===== src/rtl/segment_tracker.sv =====
// Segment header/payload tracker: decodes 32-bit headers from a word stream and forwards
// payload words with a byte mask, an end-of-segment flag and start/done pulses.
module segment_tracker #(
    parameter int DATA_W = 32,
    parameter int LEN_W  = 16
) (
    input  logic                clk,
    input  logic                rst_n,
    input  logic [DATA_W-1:0]   din,
    input  logic                din_valid,
    output logic                din_ready,
    output logic [DATA_W-1:0]   dout,
    output logic                dout_valid,
    input  logic                dout_ready,
    output logic [DATA_W/8-1:0] dout_bmask,
    output logic                dout_seg_end,
    output logic                seg_start,
    output logic                seg_done,
    output logic [3:0]          htype,
    output logic [3:0]          sel_nibble,
    output logic                flag_last,
    output logic                flag_eoi,
    output logic                flag_eot,
    output logic [LEN_W-1:0]    seg_len,
    output logic                hdr_error,
    input  logic                err_clear
);

    localparam int BPW = DATA_W / 8;
    localparam logic [LEN_W-1:0] BPW_LEN = LEN_W'(BPW);

    typedef enum logic [1:0] {
        S_HDR  = 2'd0,
        S_DATA = 2'd1,
        S_ERR  = 2'd2
    } state_t;

    state_t state;
    state_t state_next;

    logic [LEN_W-1:0] rem;
    logic [LEN_W-1:0] hdr_len;
    logic             hdr_ok;
    logic             last_word;
    logic [BPW-1:0]   tail_mask;
    logic             ready_raw;
    logic             hdr_take;
    logic             bad_take;
    logic             data_take;
    logic             err_ack;

    assign hdr_ok    = din[16] && (din[19:17] == 3'b000);
    assign hdr_len   = LEN_W'(din[15:0]);
    assign last_word = (rem <= BPW_LEN);
    // A short final word keeps its leading bytes, which live at the top of the word.
    assign tail_mask = ~({BPW{1'b1}} >> rem);
    assign din_ready = rst_n & ready_raw;

    always_ff @(posedge clk or negedge rst_n) begin
        if (!rst_n) begin
            state <= S_HDR;
        end else begin
            state <= state_next;
        end
    end

    always_comb begin
        state_next = state;
        ready_raw  = 1'b0;
        hdr_take   = 1'b0;
        bad_take   = 1'b0;
        data_take  = 1'b0;
        err_ack    = 1'b0;
        case (state)
            S_HDR: begin
                ready_raw = 1'b1;
                if (din_valid) begin
                    if (hdr_ok) begin
                        hdr_take = 1'b1;
                        if (hdr_len != '0) begin
                            state_next = S_DATA;
                        end
                    end else begin
                        bad_take   = 1'b1;
                        state_next = S_ERR;
                    end
                end
            end
            S_DATA: begin
                ready_raw = !dout_valid || dout_ready;
                if (din_valid && ready_raw) begin
                    data_take = 1'b1;
                    if (last_word) begin
                        state_next = S_HDR;
                    end
                end
            end
            S_ERR: begin
                if (err_clear) begin
                    err_ack    = 1'b1;
                    state_next = S_HDR;
                end
            end
            default: begin
                state_next = S_HDR;
            end
        endcase
    end

    // Header fields stay latched until the next valid header; a bad header leaves them alone.
    always_ff @(posedge clk or negedge rst_n) begin
        if (!rst_n) begin
            htype      <= 4'h0;
            sel_nibble <= 4'h0;
            flag_last  <= 1'b0;
            flag_eoi   <= 1'b0;
            flag_eot   <= 1'b0;
            seg_len    <= '0;
            hdr_error  <= 1'b0;
        end else begin
            if (hdr_take) begin
                htype      <= din[31:28];
                sel_nibble <= din[23:20];
                flag_last  <= din[24];
                flag_eoi   <= din[25];
                flag_eot   <= din[26];
                seg_len    <= hdr_len;
            end
            if (bad_take) begin
                hdr_error <= 1'b1;
            end else if (err_ack) begin
                hdr_error <= 1'b0;
            end
        end
    end

    always_ff @(posedge clk or negedge rst_n) begin
        if (!rst_n) begin
            rem <= '0;
        end else if (hdr_take) begin
            rem <= hdr_len;
        end else if (data_take) begin
            rem <= last_word ? '0 : (rem - BPW_LEN);
        end
    end

    // One-entry output register; it keeps draining even while the FSM waits on headers.
    always_ff @(posedge clk or negedge rst_n) begin
        if (!rst_n) begin
            dout         <= '0;
            dout_valid   <= 1'b0;
            dout_bmask   <= '0;
            dout_seg_end <= 1'b0;
        end else if (data_take) begin
            dout         <= din;
            dout_valid   <= 1'b1;
            dout_bmask   <= (rem >= BPW_LEN) ? {BPW{1'b1}} : tail_mask;
            dout_seg_end <= last_word;
        end else if (dout_ready) begin
            dout_valid <= 1'b0;
        end
    end

    always_ff @(posedge clk or negedge rst_n) begin
        if (!rst_n) begin
            seg_start <= 1'b0;
            seg_done  <= 1'b0;
        end else begin
            seg_start <= hdr_take;
            seg_done  <= (hdr_take && (hdr_len == '0)) || (data_take && last_word);
        end
    end

endmodule

===== config.mk =====
export PLATFORM = ihp-sg13g2
export DESIGN_NAME = segment_tracker
export DESIGN_NICKNAME = d
export VERILOG_FILES = /design/src/rtl/segment_tracker.sv
export SDC_FILE = /design/constraint.sdc
export NUM_CORES = 1
export LEC_CHECK = 0
export BUFFER_PORTS_ARGS = -buffer_cell sg13g2_buf_2
export CELL_PAD_IN_SITES_DETAIL_PLACEMENT = 2
export CELL_PAD_IN_SITES_GLOBAL_PLACEMENT = 2
export CORE_UTILIZATION = 37
export CTS_BUF_LIST = sg13g2_buf_8
export DETAILED_ROUTE_END_ITERATION = 16
export GPL_TIMING_DRIVEN = 0
export MAX_ROUTING_LAYER = Metal4
export PLACE_DENSITY_LB_ADDON = 0.2
export RECOVER_POWER = 50
export SLEW_MARGIN = 40
export SYNTH_ARGS = -nofsm -noshare
export SYNTH_HDL_FRONTEND = slang
export SYNTH_SLANG_ARGS = --single-unit

===== constraint.sdc =====
create_clock -name clk -period 1.7 [get_ports clk]
set_clock_uncertainty 0.15 [all_clocks]
set_input_delay 0.085 -clock clk [delete_from_list [all_inputs] [get_ports clk]]
set_output_delay 0.085 -clock clk [all_outputs]
set_load 0.02 [all_outputs]

==> flow_summary.toml, run 1 <==
[outcome]
outcome = "finished, violations left"
violations = "max-fanout violations"

[critical_path]
end_kind = "register"
slowest_stage = "dfrbpq_1"
timing.rr.end = "rem[3]"
critPathLaunch = "rem[8]"
required_ns = 1.66
r2r_start = "rem[8]"
crit_buf_inv = 3
critPathMaxStageDelay_ns = 0.23
r2r_setup_slack_ns = 0.11
worstSetupStartpointType = "register"
path_class = "register to register"
arrival_ns = 1.55
critPathMaxFanout = 8
cp_cell_sequence = "nor4_2 > nand4_1 > or2_1 > buf_4 > buf_2 > o21ai_1 > buf_2 > o21ai_1"
critPathTopFamily = "simple AND/OR/NAND/NOR gates"
r2r_cells = 8

[detailed_routing]
drt_iter0_drc = 141
drcViolationCount = 0
ant_nets = 0
viasPerCell = 5.990
vias = 3073
drt-total-wl_um = 17280
wl_per_cell_um = 33.68
drt_first_pass_iters = 4

[placed_design]
place_inst = 438
placed_cell_area_um2 = 7815
portBuffers = 105
pre_cts_slack_ns = -0.3589
gp_congestion = 0.6415
hpwl_um = 12920

[clocking]
clock-sinks = 86
root_buffer = "buf_8"
cts_buffers = 17
clk_pin_slew_ns = 0.03
clk_latency_ns = 0.23
clockBufferDepth = 2
cts_max_level = 4
cts_tree = "built"

[power]
vdd_drop_max_uv = 13480
powerDensity_nw_per_um2 = 763.6
leakagePower_uw = 0.6011

[yosys]
synth_top_cell_by_area = "dfrbpq_1"
postSynthAreaPerCell_um2 = 21.69
synthesis.nets = 345
syn-instance-count = 308
synth_top_area_share_pct = 63.07
ys_types = 27
synth_area_um2 = 6681
ys_warn_count = 1
synthTopCellsByArea = "dfrbpq_1 (63%), mux2_1 (14%), o21ai_1 (4.5%)"
yosysSeqAreaShare_pct = 63.07
synth-seq-cells = 86

[sta]
slew_headroom_pct = 85.70
slew_violations = 0
period_minus_slack_ns = 1.590
grt_setup_unrepaired = "no"
drv_fanout = 1
finalSetupTns_ns = 0
timing.final.crit_share_pct = 93.55
hold_viol = 0
setup_ws_ns = 0.1096
hold-worst-slack_ns = 0.03540
fmax_ghz = 0.6288
worstMarginPinSlew_ns = 0.3586
setup_viol = 0

[die]
die_area_um2 = 28690
core_area_um2 = 17720
die_y_um = 169.4
start_util_pct = 37.71
num_tap_cells = 0
ios = 106
std_cell_rows = 35
die_x_um = 169.4

[min_path]
whs_endpoint = "state[0]"
hold_path_depth = 4
hold_start = "din_valid"
hp-class = "input port to register"

[global_route]
antenna_found_initial = 0
grtUsageTotal_pct = 11.54
grt_pass1_vias = 3487
grt_max_degree = 17
grt_pass1_wl_um = 26470
grt_overflow = 0

[layout]
syn_to_final_growth_pct = 32.59
final_cells = 513
insertedDiodeCount = 0
drive_gt1_share_pct = 14.42
finalInstanceArea_um2 = 8858
nets = 542

[run]
drv_cap = 0
## where the power goes
part	internal (µW)	switching [µW]
logic	622	826
clock network	746	568
registers	3710	288
total	5080	1680
## cell families (layout without fill, tap and decap cells)
logic type,Yosys count,in the layout,share of synthesized area [%]
compound gates,57,57,8.196
simple gates,84,84,11.95
buf+inv,30,235,2.988
mux,50,50,13.58
xor+xnor,1,1,0.2173
flops,86,86,63.07
## worst max-delay path by stage
stage / endpoint / slack (ns) / depth (start not counted)
floorplan: rem[10] / 0.32 / 6
CTS: seg_len[10] / 0.01 / 8
finish: rem[3] / 0.11 / 8
global route: rem[11] / 0.01 / 8
global placement: rem[11] / -0.17 / 6
detailed placement: rem[11] / -0.36 / 7
## per-layer routing
metal / routed length, µm / GRT usage, % / share of wire, %
Metal5: 0 / - / 0
Metal4: 82 / 0 / 0.47
Metal2: 9675 / 21.21 / 56
Metal3: 7520 / 12.96 / 44
## cells in the final DEF (no fill, tap or decap), types with 10 or more instances in the layout
cell type	count
a22oi_1	11
a21oi_1	10
mux2_1	50
inv_1	24
buf_1	106
dfrbpq_1	86
nand2_1	20
buf_8	17
o21ai_1	33
buf_2	48
dlygate4sd3_1	35
## layout make-up
cell class                 count  area [µm²]
buffer                        14       114.3
inverter                      16       94.35
clock buffer                  17       401.0
fill                        1086        8860
multi-input combinational    192        2275
timing repair buffer         178        1706
clock inverter                10       54.43
sequential                    86        4213
## synthesized netlist by cell type
library cell,instances
a21o_1,3
a21oi_1,10
a22oi_1,11
and2_1,4
buf_1,12
buf_2,1
buf_4,1
dfrbpq_1,86
inv_1,15
inv_2,1
mux2_1,50
nand2_1,20
nand2b_1,7
nand3_1,6
nand3b_1,4
nand4_1,3
nor2_1,8
nor2b_1,8
nor3_1,6
nor3_2,1
nor4_1,8
nor4_2,2
o21ai_1,33
or2_1,3
or3_1,1
or4_1,3
xnor2_1,1
## per-stage QoR
stage                     power (µW)  utilization [%]
after floorplan                 4808                -
final                           6764            49.99
after detailed placement        5547            44.11
after global routing            7073            49.99
after global placement          5473            43.08
after CTS                       6935            50.21
## state kept, by name, indices dropped and copies added, names as in the netlist, 2 cells and up
signal      cells
dout           32
rem            16
seg_len        16
dout_bmask      4
htype           4
sel_nibble      4
state           2
## worst reg2reg max path, stage by stage, from the launching register on
cell,delay [ns]
dfrbpq_1,0.23
nor4_2,0.18
nand4_1,0.18
or2_1,0.14
buf_4,0.08
buf_2,0.13
o21ai_1,0.14
buf_2,0.15
o21ai_1,0.08
## repair_timing
action	4_1_cts	5_1_grt
setup buffers	5	8
setup endpoints to repair	33	61
endpoints found under the hold margin	79	0
resized for setup	5	9
pin swaps	3	4
hold buffers	35	0
No activity file was read; power rests on OpenSTA's default activity.
==> run 2: changes to the inputs <==
--- a/config.mk
+++ b/config.mk
@@ -5,10 +5,12 @@
 export SDC_FILE = /design/constraint.sdc
 export NUM_CORES = 1
 export LEC_CHECK = 0
+export ABC_AREA = 1
 export BUFFER_PORTS_ARGS = -buffer_cell sg13g2_buf_2
 export CELL_PAD_IN_SITES_DETAIL_PLACEMENT = 2
 export CELL_PAD_IN_SITES_GLOBAL_PLACEMENT = 2
-export CORE_UTILIZATION = 37
+export CORE_ASPECT_RATIO = 0.5
+export CORE_UTILIZATION = 36
 export CTS_BUF_LIST = sg13g2_buf_8
 export DETAILED_ROUTE_END_ITERATION = 16
 export GPL_TIMING_DRIVEN = 0
==> run 2 against run 1 <==
  * The flow still finishes with violations (max-fanout violations)
  * Via count increased by 5.4%
  * Total power up 5.1%
  * Worst setup slack improved by 0.023 ns
  * Final area rose by 2.0%
  * Maximum frequency increased by 1.5%
  * Critical path depth stayed put
  * Critical path type unchanged
  * Critical endpoint is now dout[17]
  * Highest routed layer unchanged
==> flow_summary.toml, run 2 <==
[critical_path]
critPathLaunch = "state[0]"
critPathMaxStageDelay_ns = 0.37
end_kind = "register"
crit_end = "dout[17]"
r2r_start = "state[0]"
required_ns = 1.66
r2r_setup_slack_ns = 0.13
arrival_ns = 1.53
path_class = "register to register"
critPathMaxFanout = 8
slowest_stage = "dlygate4sd3_1"
cp_cell_sequence = "inv_1 > nor2_2 > nand2_1 > buf_2 > buf_4 > buf_1 > mux2_1 > dlygate4sd3_1"
r2r_cells = 8
timing.rr.end = "dout[17]"
worstSetupStartpointType = "register"

[layout]
mostFrequentLayoutCells = "buf_1 (102), dfrbpq_1 (86), nand2_1 (76), inv_1 (46), buf_2 (45)"
regMostFlops = "dout"
largestRegisters = "dout x32, rem x16, seg_len x16"
largest_reg_flops = 32
syn_to_final_growth_pct = 31.27
nFillCells = 1178
finalInstanceArea_um2 = 9034
insertedDiodeCount = 0
drive_gt1_share_pct = 14.49
nets = 602
layout_commonest_cell = "buf_1"

[yosys]
synth-seq-cells = 86
synth_ff_type = "dfrbpq_1"
synth_commonest_cells = "dfrbpq_1 (86), nand2_1 (76), o21ai_1 (43)"
synth_area_um2 = 6882
ys_types = 28
yosysSeqAreaShare_pct = 61.22
synth_top_area_share_pct = 61.22
yosysMostFrequentCell = "dfrbpq_1"
ys_warn_count = 1
postSynthAreaPerCell_um2 = 18.55
synthTopCellsByArea = "dfrbpq_1 (61%), nand2_1 (8.0%), mux2_1 (6.3%)"
syn-instance-count = 371
synthesis.nets = 408
synth_top_cell_by_area = "dfrbpq_1"

[detailed_routing]
wl_per_cell_um = 31.71
drcViolationCount = 0
drt-total-wl_um = 18170
drt_first_pass_iters = 4
vias = 3240
ant_nets = 0
viasPerCell = 5.654
drt_iter0_drc = 162

[clocking]
cts_max_level = 4
clockBufferDepth = 2
cts_buffers = 17
root_buffer = "buf_8"
cts_tree = "built"
clk_pin_slew_ns = 0.03
clock-sinks = 86
clk_latency_ns = 0.23

[die]
die_x_um = 230.5
die_y_um = 132.8
die_area_um2 = 30610
std_cell_rows = 25
num_tap_cells = 0
start_util_pct = 37.37
ios = 106
core_area_um2 = 18420

[sta]
drv_fanout = 1
finalSetupTns_ns = 0
hold_viol = 0
fmax_ghz = 0.6381
slew_headroom_pct = 88.75
timing.final.crit_share_pct = 92.19
worstMarginPinSlew_ns = 0.2821
slew_violations = 0
setup_viol = 0
period_minus_slack_ns = 1.567

[global_route]
antenna_found_initial = 0
grt_pass1_wl_um = 27950
grt_pass1_vias = 3817
grt_overflow = 0
grtUsageTotal_pct = 11.36
grt_max_degree = 17

[power]
vdd_drop_max_uv = 7610
power_uw = 7109
powerDensity_nw_per_um2 = 786.9
leakagePower_uw = 0.6297

[outcome]
violations = "max-fanout violations"
outcome = "finished, violations left"

[min_path]
hp-class = "input port to register"

[placed_design]
gp_congestion = 0.6409
portBuffers = 105
placed_cell_area_um2 = 8060
hpwl_um = 13970

[run]
drv_cap = 0
## run 2: changes by cell type after synthesis, sizes merged, moves of 4 or more
cell,delta
xnor2,+4
o21ai,+10
and2,-4
a21oi,-6
inv,+24
mux2,-26
nor3,-4
nand2,+58
nor4,-10
nor2,+11
nor2b,-8
nand3,+17
## run 2: worst min-delay path by stage
stage,startpoint,end,slack [ns],cells after the start
6_report,din_valid,state[0],0.02,5
4_1_cts,din_valid,state[0],0.01,5
5_1_grt,din_valid,state[0],0.04,5
3_3_place_gp,din[27],dout[27],0.13,2
2_1_floorplan,rst_n,dout[0],0.03,0
3_5_place_dp,din[27],dout[27],0.13,2
## run 2: layout make-up
| type | instances | area (µm²) | share of cell area [%] |
|---|---|---|---|
| plain buffers | 16 | 192.3 | 2.129 |
| clock buffers | 17 | 401.0 | 4.439 |
| clock inverters | 10 | 54.43 | 0.6025 |
| inverters | 40 | 239.5 | 2.651 |
| multi-input cells | 229 | 2244 | 24.84 |
| flip-flops and latches | 86 | 4213 | 46.64 |
| repair buffers | 175 | 1689 | 18.70 |
## run 2: kinds of logic after synthesis
logic type / Yosys count / synth area share [%]
mux: 24 / 6.328
flops: 86 / 61.22
simple gates: 137 / 16.32
buf+inv: 56 / 6.275
xor+xnor: 6 / 1.266
compound gates: 62 / 8.588
## run 2: timing repair
action	4_1_cts	5_1_grt
gates resized for setup	2	7
hold buffers	37	0
hold endpoints to repair	79	0
gates cloned	0	0
setup buffers	0	2
pin swaps	0	1
setup endpoints to repair	12	26
## run 2: per-stage QoR
| step | utilization [%] | cells | worst slack (ns) | hold slack (ns) |
|---|---|---|---|---|
| after floorplan | - | 371 | 0.4981 | 0.03201 |
| after global placement | 42.54 | 476 | 0.02254 | 0.1265 |
| after detailed placement | 43.76 | 507 | -0.1467 | 0.1293 |
| after CTS | 49.54 | 571 | 0.002708 | 0.01426 |
| after global routing | 49.05 | 573 | -0.001996 | 0.03503 |
| final | 49.05 | 573 | 0.1328 | 0.02331 |
## run 2: power breakdown
group          switching [µW]  internal [µW]  total [µW]
Clock                     551            746        1300
Sequential                291           3810        4100
Combinational            1010            700        1710
Total                    1860           5250        7110
## run 2: per-layer routing
layer	vias up	GRT usage, %	wire length [µm]
Metal1	1694	-	-
Metal2	1540	19.93	9885
Metal3	6	13.46	8270
Metal4	0	0	15
Metal5	-	-	0
## run 2: critical path, delay by kind of cell, from the launching register on
kind | cells | cell delay, ns
buffers and inverters | 5 | 0.81
flip-flops | 1 | 0.21
multiplexers | 1 | 0.18
AND/OR/NAND/NOR | 2 | 0.09
